===== config.mk =====
export PLATFORM = asap7
export DESIGN_NAME = wash_cycle_controller
export DESIGN_NICKNAME = d
export VERILOG_FILES = /design/src/rtl/wash_cycle_controller.sv
export SDC_FILE = /design/constraint.sdc
export NUM_CORES = 1
export LEC_CHECK = 0
export ABC_AREA = 0
export BUFFER_PORTS_ARGS = -buffer_cell BUFx2_ASAP7_75t_R
export CAP_MARGIN = 25
export CORE_ASPECT_RATIO = 1.5
export CORE_UTILIZATION = 55
export CORNER = BC
export DETAILED_ROUTE_END_ITERATION = 10
export GPL_ROUTABILITY_DRIVEN = 1
export HOLD_SLACK_MARGIN = 3.0
export PLACE_DENSITY = 0.76
export SYNTH_ARGS = -nofsm -noshare
export SYNTH_HDL_FRONTEND = slang
export SYNTH_SLANG_ARGS = --single-unit

===== constraint.sdc =====
# times in ps, capacitances in fF
create_clock -name clk -period 1180 [get_ports clk]
set_clock_uncertainty 5 [all_clocks]
set_input_delay 354 -clock clk [delete_from_list [all_inputs] [get_ports clk]]
set_output_delay 354 -clock clk [all_outputs]
set_load 2 [all_outputs]

===== src/rtl/wash_cycle_controller.sv =====
// -----------------------------------------------------------------------------
// wash_cycle_controller
//
// Runs one laundry cycle through FILL -> WASH -> RINSE -> SPIN -> DRY -> DONE.
// The program select chooses the phases. A phase whose duration parameter is 0
// is skipped with no zero-length state. Each timed phase lasts DUR*TICK_DIV
// unfrozen clocks. A prescaler produces one tick every TICK_DIV clocks.
//
// Ports
//   clk, reset            clock, asynchronous active-high reset
//   power                 0 = freeze all state (abort still works)
//   start                 starts a cycle from IDLE or DONE and latches program_sel
//   abort                 synchronous return to IDLE, clears counters
//   pause                 1 = freeze prescaler, tick counter and state
//   ack                   leaves DONE for IDLE (start wins if both are high)
//   program_sel[1:0]      00 full, 01 quick, 10 no-dry, 11 dry-only
//   water_full            fill sensor
//   detergent_full        detergent sensor
//   *_ongoing             one registered flag per phase state
//   finished              registered, high while in DONE
//   state[2:0]            0 IDLE .. 6 DONE
//   remaining[CNT_W-1:0]  ticks left in the current timed phase, else 0
// -----------------------------------------------------------------------------
module wash_cycle_controller #(
   parameter int TICK_DIV = 20000000,
   parameter int CNT_W    = 8,
   parameter int WASH_T   = 12,
   parameter int RINSE_T  = 6,
   parameter int SPIN_T   = 8,
   parameter int DRY_T    = 8
) (
   input  logic             clk,
   input  logic             reset,
   input  logic             power,
   input  logic             start,
   input  logic             abort,
   input  logic             pause,
   input  logic             ack,
   input  logic [1:0]       program_sel,
   input  logic             water_full,
   input  logic             detergent_full,
   output logic             fill_ongoing,
   output logic             wash_ongoing,
   output logic             rinse_ongoing,
   output logic             spin_ongoing,
   output logic             dry_ongoing,
   output logic             finished,
   output logic [2:0]       state,
   output logic [CNT_W-1:0] remaining
);

   localparam int PRE_W = (TICK_DIV > 1) ? $clog2(TICK_DIV) : 1;
   localparam logic [PRE_W-1:0] PRE_MAX = PRE_W'(TICK_DIV - 1);

   localparam logic [2:0] S_IDLE  = 3'd0;
   localparam logic [2:0] S_FILL  = 3'd1;
   localparam logic [2:0] S_WASH  = 3'd2;
   localparam logic [2:0] S_RINSE = 3'd3;
   localparam logic [2:0] S_SPIN  = 3'd4;
   localparam logic [2:0] S_DRY   = 3'd5;
   localparam logic [2:0] S_DONE  = 3'd6;

   // Enabled phases for a program, bit order {dry, spin, rinse, wash}.
   function automatic logic [3:0] phase_en(input logic [1:0] p);
      logic [3:0] en;
      en[0] = (p != 2'b11) && (WASH_T != 0);
      en[1] = ((p == 2'b00) || (p == 2'b10)) && (RINSE_T != 0);
      en[2] = (p != 2'b11) && (SPIN_T != 0);
      en[3] = ((p == 2'b00) || (p == 2'b11)) && (DRY_T != 0);
      return en;
   endfunction

   function automatic logic [CNT_W-1:0] phase_dur(input logic [2:0] s);
      logic [CNT_W-1:0] d;
      d = '0;
      case (s)
         S_WASH:  d = CNT_W'(WASH_T);
         S_RINSE: d = CNT_W'(RINSE_T);
         S_SPIN:  d = CNT_W'(SPIN_T);
         S_DRY:   d = CNT_W'(DRY_T);
         default: d = '0;
      endcase
      return d;
   endfunction

   // First enabled phase strictly after 'from'. Phase state codes are 2..5.
   // The loop scans downward so that the lowest qualifying phase wins.
   function automatic logic [2:0] next_phase(input logic [2:0] from, input logic [3:0] en);
      logic [2:0] r;
      r = S_DONE;
      for (int i = 3; i >= 0; i--) begin
         if (en[i] && (3'(i + 2) > from)) r = 3'(i + 2);
      end
      return r;
   endfunction

   logic [2:0]       state_q, state_d;
   logic [PRE_W-1:0] pre_q, pre_d;
   logic [CNT_W-1:0] elapsed_q, elapsed_d;
   logic [1:0]       prog_q, prog_d;
   logic             fill_q, wash_q, rinse_q, spin_q, dry_q, finished_q;
   logic             fill_d, wash_d, rinse_d, spin_d, dry_d, finished_d;
   logic [CNT_W-1:0] remaining_q, remaining_d;

   logic [3:0]       en_start, en_run;
   logic [CNT_W-1:0] dur_m1;
   logic             tick;

   // A start uses the incoming program. A running cycle uses the latched program.
   assign en_start = phase_en(program_sel);
   assign en_run   = phase_en(prog_q);
   assign dur_m1   = phase_dur(state_q) - CNT_W'(1);
   assign tick     = (pre_q == PRE_MAX);

   // State register
   always_ff @(posedge clk or posedge reset) begin
      if (reset) begin
         state_q     <= S_IDLE;
         pre_q       <= '0;
         elapsed_q   <= '0;
         prog_q      <= 2'b00;
         fill_q      <= 1'b0;
         wash_q      <= 1'b0;
         rinse_q     <= 1'b0;
         spin_q      <= 1'b0;
         dry_q       <= 1'b0;
         finished_q  <= 1'b0;
         remaining_q <= '0;
      end else begin
         state_q     <= state_d;
         pre_q       <= pre_d;
         elapsed_q   <= elapsed_d;
         prog_q      <= prog_d;
         fill_q      <= fill_d;
         wash_q      <= wash_d;
         rinse_q     <= rinse_d;
         spin_q      <= spin_d;
         dry_q       <= dry_d;
         finished_q  <= finished_d;
         remaining_q <= remaining_d;
      end
   end

   // Next state
   always_comb begin
      state_d   = state_q;
      pre_d     = pre_q;
      elapsed_d = elapsed_q;
      prog_d    = prog_q;
      if (abort) begin
         state_d   = S_IDLE;
         pre_d     = '0;
         elapsed_d = '0;
      end else if (power && !pause) begin
         case (state_q)
            S_IDLE, S_DONE: begin
               pre_d     = '0;
               elapsed_d = '0;
               if (start) begin
                  prog_d = program_sel;
                  if (en_start[0] || en_start[1]) state_d = S_FILL;
                  else                            state_d = next_phase(S_FILL, en_start);
               end else if ((state_q == S_DONE) && ack) begin
                  state_d = S_IDLE;
               end
            end
            S_FILL: begin
               pre_d     = '0;
               elapsed_d = '0;
               if (water_full && detergent_full) state_d = next_phase(S_FILL, en_run);
            end
            S_WASH, S_RINSE, S_SPIN, S_DRY: begin
               if (tick) begin
                  pre_d = '0;
                  if (elapsed_q == dur_m1) begin
                     state_d   = next_phase(state_q, en_run);
                     elapsed_d = '0;
                  end else begin
                     elapsed_d = elapsed_q + CNT_W'(1);
                  end
               end else begin
                  pre_d = pre_q + PRE_W'(1);
               end
            end
            default: state_d = S_IDLE;
         endcase
      end
   end

   // Outputs are registered from the next-state values, so they move with state.
   always_comb begin
      fill_d      = (state_d == S_FILL);
      wash_d      = (state_d == S_WASH);
      rinse_d     = (state_d == S_RINSE);
      spin_d      = (state_d == S_SPIN);
      dry_d       = (state_d == S_DRY);
      finished_d  = (state_d == S_DONE);
      remaining_d = '0;
      if ((state_d >= S_WASH) && (state_d <= S_DRY))
         remaining_d = phase_dur(state_d) - elapsed_d;
   end

   assign fill_ongoing  = fill_q;
   assign wash_ongoing  = wash_q;
   assign rinse_ongoing = rinse_q;
   assign spin_ongoing  = spin_q;
   assign dry_ongoing   = dry_q;
   assign finished      = finished_q;
   assign state         = state_q;
   assign remaining     = remaining_q;

endmodule


* Word level (Yosys, flattened, before mapping) *
Index checks and enable logic that the tools add are counted.

word-level totals
  input port bits = 11
  logic and storage cells = 100
  output and inout port bits = 17
  register bits = 52

cells by class
  $lt $le $gt $ge = 6
  equality and inequality tests = 20
  reductions and logical operators = 26
  multiplexer cells = 32
  bitwise operators = 1
  add/sub/neg operators = 4

operators with widths
  kind                     number
  $mux W25                 3
  $pmux W25 S2             1
  $mux W8                  6
  $mux W3                  15
  $add A25 B1 Y25 const B  1
  $eq A25 B25 Y1 const B   1
  $pmux W4 S3              2
  $eq A3 B3 Y1 const B     6
  $pmux W8 S2              1
  $eq A3 B2 Y1 const B     4
  $pmux W3 S3              1
  $add A8 B1 Y8 const B    1
  $eq A2 B2 Y1 const B     4
  $eq A8 B8 Y1             1
  $logic_and A1 B1 Y1      8
  $sub A8 B1 Y8 const B    1
  $sub A8 B8 Y8            1
  $eq A3 B1 Y1 const B     2
  $gt A2 B3 Y1 const A     2
  $gt A3 B3 Y1 const A     2
  $mux W2                  3
  $reduce_or A2 Y1         3
  $logic_or A1 B1 Y1       5
  $logic_not A2 Y1         2
  other kinds (12)         13

* Logic depth before layout (Yosys ltp) *
Gate-level depths: netlist of run 1.

  depth after elaboration = 18
  gate-level depth with buffers = 16
  gate-level depth less buffers = 14

* Least setup slack after synthesis of run 1 *
OpenSTA, ideal clock, no wires.

  path kind = input to register
  from = input port abort
  to = register pre_q[24]
  stages on the path = 11
  data arrival time = 636.6 ps
  required time = 1160.4 ps
  slack = 523.8 ps
  path buffers = 1
  setup time = 14.6 ps
  cells stage by stage = INVx1 -> OA31x2 -> OR5x1 -> BUFx3 -> OR4x1 -> OR5x1 -> OR3x1 -> OR4x1 -> OR2x2 -> XOR2x2 -> AND2x4

between the ends
  longest elaborated chain between the ends = 2
  elaborated cells between the ends (all ways) = 4
  those cells by class = mux: 1; reduce/logical: 3

RTL lines
  item                                                                RTL line  text
  start, declared                                                     36        input logic abort,
  $reduce_bool A3 Y1 (no line) or $reduce_bool A2 Y1 (tied branches)  n/a
  $reduce_and A2 Y1 (no line)                                         n/a
  end signal, assigned                                                131       pre_q <= pre_d;
  end, declared                                                       98        logic [PRE_W-1:0] pre_q, pre_d;

Several ways; a longest one is shown, not always the timed one.
A chain may end at the register's enable or synchronous reset.

* Final worst setup path of run 1 *
Same ends and word-level chain as after synthesis.

==> results.sh, run 1 <==
export IMPL_status="finished, final reports clean"
export IMPL_clock_path_buffers=2
export IMPL_worst_pin_slew_ps=131
export IMPL_numCtsBuffers=5
export IMPL_period_minus_slack_ps=668
export IMPL_hold_viol_final=0
export IMPL_route_detailed_drc=0
export IMPL_fp_row_count=42
export IMPL_ff2ff_setup_slack_ps=698
export IMPL_irDropWorstVdd_uv=753
export IMPL_synthFlopType="DFFASRHQNx1"
export IMPL_grt_ovfl_total=0
export IMPL_hpwl_um=730
export IMPL_synth_warnings=1
export IMPL_yosysUniqueCellTypes=40
export IMPL_layout_drive_gt1_share=0.259
export IMPL_r2r_cells=14
export IMPL_synth_area_leader_cell="DFFASRHQNx1"
export IMPL_track_usage=0.0880
export IMPL_postCtsSetupRepairBufs=0
export IMPL_synth_top_area_frac=0.397
export IMPL_startpoint_type="input pin"
export IMPL_max_freq_mhz=1500
export IMPL_syn2layout_area_growth_pct=13.3
export IMPL_drt_first_iter_violations=95
export IMPL_path_clk_slew_ps=20
export IMPL_worstPathRequired_ps=1205
export IMPL_p_switching_uw=37.6
export IMPL_syn_avg_cell_area_um2=0.136
export IMPL_async_flop_share=1.00
export IMPL_cp_end_kind="flip-flop"
export IMPL_nFillCells=508
export IMPL_grt_pass1_wl_mm=1.52
export IMPL_htreeDepth=2
export IMPL_fp_dieH_um=13.6
export IMPL_netlist_area_um2=49.7
export IMPL_setup_worst_path_class="input pin to flip-flop"
export IMPL_period_share=0.566
export IMPL_boundaryPins=28
export IMPL_insertedDiodeCount=0
export IMPL_p_int_uw=69.1
export IMPL_vias=3576
export IMPL_arrival_ps=693
export IMPL_cts_num_sinks=52
export IMPL_min_to="pre_q[5]$_DFFE_PP0P_"
export IMPL_hold_class="flip-flop to flip-flop"
export IMPL_root_buffer="BUFx4"
export IMPL_die_w_um=9.76
export IMPL_coreArea_um2=87.6
export IMPL_dr_pass1_iters=4
export IMPL_synth_cells=366
export IMPL_ys_seq_elements=52
export IMPL_routed_wl_um=929
export IMPL_grt_max_degree=53
export IMPL_cts_tree="done"
export IMPL_post_cts_resized=0
export IMPL_p_comb_frac=0.238
export IMPL_synthTopCellsByCount="DFFASRHQNx1 (52), INVx1 (52), AND3x1 (31)"
export IMPL_tns_ps=0
export IMPL_insertion_delay_ps=44
export IMPL_power_leakage_uw=0.0266
export IMPL_hold_depth=2
export IMPL_nets=452
export IMPL_routedWlPerCell_um=1.77
export IMPL_via_per_inst=6.82
export IMPL_ys_seq_area_frac=0.397
export IMPL_max_cap_viol_count=0
export IMPL_ant_nets=0
export IMPL_rsz0062_at_grt="false"
export IMPL_sw_frac_of_total=0.353
export IMPL_die_area_um2=133
export IMPL_path_max_fanout=13
export IMPL_r2r_end="remaining[7]$_DFF_PP0_"
export IMPL_slew_headroom=0.591
export IMPL_postCtsHoldBufs=0
export IMPL_gp_congestion=0.572
export IMPL_port_buffers=27
export IMPL_p_clk_frac=0.350
export IMPL_p_total_uw=107
export IMPL_slew_violations=0
export IMPL_power_density_nw_per_um2=1900
export IMPL_power_frac_seq=0.412
export IMPL_grt_pass1_vias=3377
export IMPL_setup_viol=0
export IMPL_ys_top_cells_by_area="DFFASRHQNx1 (40%), AND3x1 (5.5%), NAND2x1 (5.1%), INVx1 (4.6%), OR3x1 (4.2%)"
export IMPL_start_util=0.567
export IMPL_r2r_start="state[1]$_DFF_PP0_"
export IMPL_min_from="pre_q[5]$_DFFE_PP0P_"
## worst max-delay path, cell delays in order
cell and delay, ps:
BUFx2 25, INVx1 18, OA31x2 34, OR5x1 51, OR4x1 42, OR5x1 42
OR3x1 29, OR4x1 34, OR2x2 22, XOR2x2 25, AND2x4 13
## power by group through the flow
stage | Clock [µW] | Sequential, µW | Combinational (µW)
CTS | 37.7 | 43.9 | 25.4
floorplan | 0 | 43.6 | 23.1
detailed placement | 0 | 45.2 | 25.4
finish | 37.4 | 43.9 | 25.4
global route | 39.6 | 44.1 | 26.7
global placement | 0 | 45.2 | 25.1
## logic make-up (layout without fill, tap and decap cells)
group / count (synthesis) / after routing / share of synthesized area
buffers and inverters: 65 / 88 / 0.0672
other: 1 / 52 / 0.000881
DFF: 52 / 52 / 0.397
xor gates and xnor gates: 13 / 13 / 0.0420
adders and majority gates: 2 / 2 / 0.00675
AOI/OAI and AO/OA: 72 / 72 / 0.181
and+or+nand+nor: 161 / 161 / 0.305
## cell type report
type / count / area (µm²) / share of cell area
Inverter: 53 / 2.33 / 0.0415
Multi-Input combinational cell: 248 / 26.6 / 0.472
Sequential cell: 52 / 19.7 / 0.350
Timing Repair Buffer: 28 / 2.06 / 0.0365
Clock buffer: 7 / 0.860 / 0.0153
Tap cell: 84 / 2.45 / 0.0435
Tie cell: 52 / 2.27 / 0.0404
## registers in the layout, summed over array words and instances (netlist names)
| register | cells |
|---|---|
| finished | 1 |
| state | 3 |
| wash_ongoing | 1 |
| spin_ongoing | 1 |
| elapsed_q | 8 |
| rinse_ongoing | 1 |
| dry_ongoing | 1 |
| fill_ongoing | 1 |
| pre_q | 25 |
| prog_q | 2 |
| remaining | 8 |
## worst max path at each step
| stage | from | cells past startpoint | to | slack, ps |
|---|---|---|---|---|
| 6_report | abort | 11 | pre_q[24]$_DFFE_PP0P_ | 512 |
| 5_1_grt | abort | 11 | pre_q[24]$_DFFE_PP0P_ | 510 |
| 4_1_cts | abort | 11 | pre_q[24]$_DFFE_PP0P_ | 517 |
| 3_5_place_dp | abort | 11 | pre_q[24]$_DFFE_PP0P_ | 473 |
| 3_3_place_gp | abort | 11 | pre_q[24]$_DFFE_PP0P_ | 477 |
| 2_1_floorplan | abort | 11 | pre_q[24]$_DFFE_PP0P_ | 524 |
## stage by stage
stage	utilization	hold slack, ps	cells	instance area, µm²	setup WS [ps]
floorplan	-	41.3	417	51.9	524
global placement	0.633	42.6	517	55.4	477
detailed placement	0.633	42.9	517	55.4	473
CTS	0.642	43.2	524	56.2	517
global route	0.642	44.4	524	56.2	510
finish	0.642	43.1	524	56.2	512
## routing by layer
metal | track usage | routed length [µm] | vias up
M1 | - | - | 1367
M2 | 0.153 | 281 | 1979
M3 | 0.218 | 549 | 195
M4 | 0.0183 | 60 | 35
M5 | 0.0321 | 37 | 0
M6 | 0 | 0 | 0
M7 | 0 | 0 | -
## layout by cell type (no fill, tap or decap), types with 3 or more instances in the layout
cell          n
OA22x2        3
OR3x1        24
OA31x2        3
OR5x1         9
NAND2x1      29
OA211x2       7
XOR2x2        5
NOR2x1       10
OA21x2       17
BUFx2        27
OAI21x1       8
DFFASRHQNx1  52
AO21x1       14
AND3x1       31
NOR3x1        4
TIEHIx1      52
OR2x2        13
BUFx4         5
INVx1        52
AND2x2       17
AND5x1        4
AOI21x1       5
OR4x1         9
XNOR2x2       8
AOI211x1      4
AND4x1        9
No activity file was read; power rests on OpenSTA's default activity.
==> inputs of run 2 (changes only) <==
--- a/config.mk
+++ b/config.mk
@@ -5,7 +5,7 @@
 export SDC_FILE = /design/constraint.sdc
 export NUM_CORES = 1
 export LEC_CHECK = 0
-export ABC_AREA = 0
+export ABC_AREA = 1
 export BUFFER_PORTS_ARGS = -buffer_cell BUFx2_ASAP7_75t_R
 export CAP_MARGIN = 25
 export CORE_ASPECT_RATIO = 1.5
@@ -14,7 +14,7 @@
 export DETAILED_ROUTE_END_ITERATION = 10
 export GPL_ROUTABILITY_DRIVEN = 1
 export HOLD_SLACK_MARGIN = 3.0
-export PLACE_DENSITY = 0.76
+export PLACE_DENSITY = 0.78
 export SYNTH_ARGS = -nofsm -noshare
 export SYNTH_HDL_FRONTEND = slang
 export SYNTH_SLANG_ARGS = --single-unit
==> constraint.sdc (replaced) <==
# times in ps, capacitances in fF
create_clock -name clk -period 610 [get_ports clk]
set_clock_uncertainty 5 [all_clocks]
set_input_delay 183 -clock clk [delete_from_list [all_inputs] [get_ports clk]]
set_output_delay 183 -clock clk [all_outputs]
set_load 2 [all_outputs]
==> run 2 against run 1 <==
Against the previous run: core utilization decreased by 2.0 points; die area grew 22%; power rose by 110%.
==> results.sh, run 2 <==
export IMPL_fp_dieH_um=15.1
export IMPL_clock_path_buffers=2
export IMPL_whs_ps=40.5
export IMPL_netlist_area_um2=63.3
export IMPL_synthTopCellsByCount="INVx1 (100), NOR2x1 (60), DFFASRHQNx1 (52), NAND2x1 (52), AND3x1 (30)"
export IMPL_p_total_uw=229
export IMPL_top_register="pre_q"
export IMPL_power_leakage_uw=0.0349
export IMPL_max_cap_viol_count=0
export IMPL_drt_first_iter_violations=87
export IMPL_boundaryPins=28
export IMPL_path_max_fanout=8
export IMPL_startpoint_type="flip-flop"
export IMPL_hpwl_um=949
export IMPL_die_w_um=10.8
export IMPL_layout_common_cells="INVx1 (100), NOR2x1 (60), NAND2x1 (52), DFFASRHQNx1 (52), TIEHIx1 (52)"
export IMPL_dr_pass1_iters=4
export IMPL_synth_cells=514
export IMPL_route_detailed_drc=0
export IMPL_worstSetupEndpoint="remaining[5]$_DFF_PP0_"
export IMPL_routedWlPerCell_um=1.69
export IMPL_root_buffer="BUFx4"
export IMPL_final_cell_count_no_fill=685
export IMPL_cts_num_sinks=52
export IMPL_insertedDiodeCount=0
export IMPL_ff2ff_setup_slack_ps=163
export IMPL_slew_violations=0
export IMPL_worstPathRequired_ps=636
export IMPL_synthFlopType="DFFASRHQNx1"
export IMPL_fp_row_count=48
export IMPL_routed_wl_mm=1.16
export IMPL_port_buffers=27
export IMPL_slew_headroom=0.624
export IMPL_ant_nets=0
export IMPL_async_flop_share=1.00
export IMPL_yosysUniqueCellTypes=38
export IMPL_wl_m2_um=371
export IMPL_place_inst=676
export IMPL_syn2layout_area_growth_pct=10.7
export IMPL_final_common_cell="INVx1"
export IMPL_r2r_cells=14
export IMPL_period_minus_slack_ps=447
export IMPL_grt_pass1_vias=4185
export IMPL_power_density_nw_per_um2=3270
export IMPL_grt_pass1_wl_mm=1.92
export IMPL_max_freq_mhz=2240
export IMPL_cp_startpoint="state[2]$_DFF_PP0_"
export IMPL_r2r_start="state[2]$_DFF_PP0_"
export IMPL_hold_class="flip-flop to flip-flop"
export IMPL_gp_congestion=0.591
export IMPL_vias=4304
export IMPL_numCtsBuffers=5
export IMPL_irDropWorstVdd_uv=1470
export IMPL_via_per_inst=6.28
export IMPL_postCtsHoldBufs=0
export IMPL_timing_final_ws_setup_ps=163
export IMPL_crit_top_cell="OAI21x1"
export IMPL_nets=600
export IMPL_layout_drive_gt1_share=0.180
export IMPL_period_share=0.733
export IMPL_ys_top_cells_by_area="DFFASRHQNx1 (31%), NOR2x1 (8.3%), NAND2x1 (7.2%), INVx1 (6.9%), AOI21x1 (5.2%)"
export IMPL_arrival_ps=473
export IMPL_insertion_delay_ps=45
export IMPL_crit_slowest_cell="DFFASRHQNx1"
export IMPL_postCtsSetupRepairBufs=0
export IMPL_wl_m4_um=58
export IMPL_slowest_delay_ps=88
export IMPL_worst_pin_slew_ps=120
export IMPL_setup_worst_path_class="flip-flop to flip-flop"
export IMPL_hold_viol_final=0
export IMPL_synth_top_area_frac=0.311
export IMPL_tns_ps=0
export IMPL_htreeDepth=2
export IMPL_synth_area_leader_cell="DFFASRHQNx1"
export IMPL_status="finished, final reports clean"
export IMPL_wl_m3_um=702
export IMPL_cts_tree="done"
export IMPL_ys_seq_elements=52
export IMPL_cp_cell_sequence="XNOR2x1 > OAI21x1 > NAND2x1 > NAND3x1 > NOR3x1 > AOI21x1 > OAI21x1 > NAND2x2 > NOR2x2 > FAx1 > MAJx2 > OAI21x1 > AO21x2 > NOR2x2"
export IMPL_grt_ovfl_total=0
export IMPL_setup_viol=0
export IMPL_ys_seq_area_frac=0.311
export IMPL_track_usage=0.0915
export IMPL_synth_warnings=1
export IMPL_post_cts_resized=0
export IMPL_rsz0062_at_grt="false"
export IMPL_path_clk_slew_ps=22
export IMPL_grt_max_degree=34
export IMPL_largest_register_ff_count=25
export IMPL_cp_end_kind="flip-flop"
export IMPL_r2r_end="remaining[5]$_DFF_PP0_"
export IMPL_die_area_um2=163
export IMPL_pre_cts_slack_ps=132
export IMPL_syn_avg_cell_area_um2=0.123
export IMPL_coreArea_um2=113
export IMPL_start_util=0.562
export IMPL_synth_most_common_cell="INVx1"
==> run 2: changes by cell type after synthesis, moves of 20 or more <==
cell / before / now
NOR2x1: 10 / 60
NAND2x1: 29 / 52
INVx1: 52 / 100
OAI21x1: 8 / 28
OR3x1: 24 / 2
AOI21x1: 5 / 28
==> run 2: routing by layer <==
layer / part of all wire / vias up / global-route usage
M1: - / 1716 / -
M2: 0.32 / 2396 / 0.174
M3: 0.60 / 168 / 0.224
M4: 0.050 / 24 / 0.0151
M5: 0.025 / 0 / 0.0231
M6: 0 / 0 / 0
M7: 0 / - / 0
==> run 2: cell type report <==
class,count,area (µm²)
clock inverter,2,0.175
tie,52,2.27
multi-input combinational,342,37.2
sequential,52,19.7
tap,96,2.80
timing repair buffer,29,2.32
fill,627,42.6
clock buffer,6,0.685
inverter,106,4.93
==> run 2: worst min path at each step <==
stage                               startpoint              endpoint  slack, ps  depth (start not counted)
final                     pre_q[3]$_DFFE_PP0P_  pre_q[3]$_DFFE_PP0P_         41                          1
after global routing      pre_q[3]$_DFFE_PP0P_  pre_q[3]$_DFFE_PP0P_         42                          1
after CTS                 pre_q[3]$_DFFE_PP0P_  pre_q[3]$_DFFE_PP0P_         41                          1
after detailed placement  pre_q[3]$_DFFE_PP0P_  pre_q[3]$_DFFE_PP0P_         41                          1
after global placement    pre_q[3]$_DFFE_PP0P_  pre_q[3]$_DFFE_PP0P_         39                          1
after floorplan           pre_q[3]$_DFFE_PP0P_  pre_q[3]$_DFFE_PP0P_         37                          1
==> run 2: power breakdown <==
part | internal (µW) | switching, µW | leakage, µW | total [µW]
Sequential | 77.5 | 5.86 | 0.00524 | 83.4
Combinational | 23.8 | 48.6 | 0.0290 | 72.4
Clock | 29.5 | 44.1 | 0.000663 | 73.6
Total | 131 | 98.5 | 0.0349 | 229
==> run 2: cell families (layout without fill, tap and decap cells) <==
logic type	after synthesis	after routing	share of synthesized area
adders and majority gates	2	2	0.00530
buffers and inverters	119	143	0.100
and+or+nand+nor	231	231	0.384
xor gates and xnor gates	9	9	0.0233
AOI/OAI and AO/OA	100	100	0.175
other	1	52	0.000691
DFF	52	52	0.311
==> run 2: worst max-delay path: cells and delay by family, from the launching register on <==
family / cells / cell delay (ps)
AOI/OAI and AO/OA: 5 / 109
and+or+nand+nor: 6 / 102
DFF: 1 / 88
adders and majority gates: 2 / 71
xor gates and xnor gates: 1 / 48
==> run 2: stage by stage <==
stage,instance area (µm²),utilization
2_1_floorplan,65.5,-
3_5_place_dp,68.9,0.612
3_3_place_gp,68.9,0.612
5_1_grt,70.1,0.622
6_report,70.1,0.622
4_1_cts,69.8,0.620
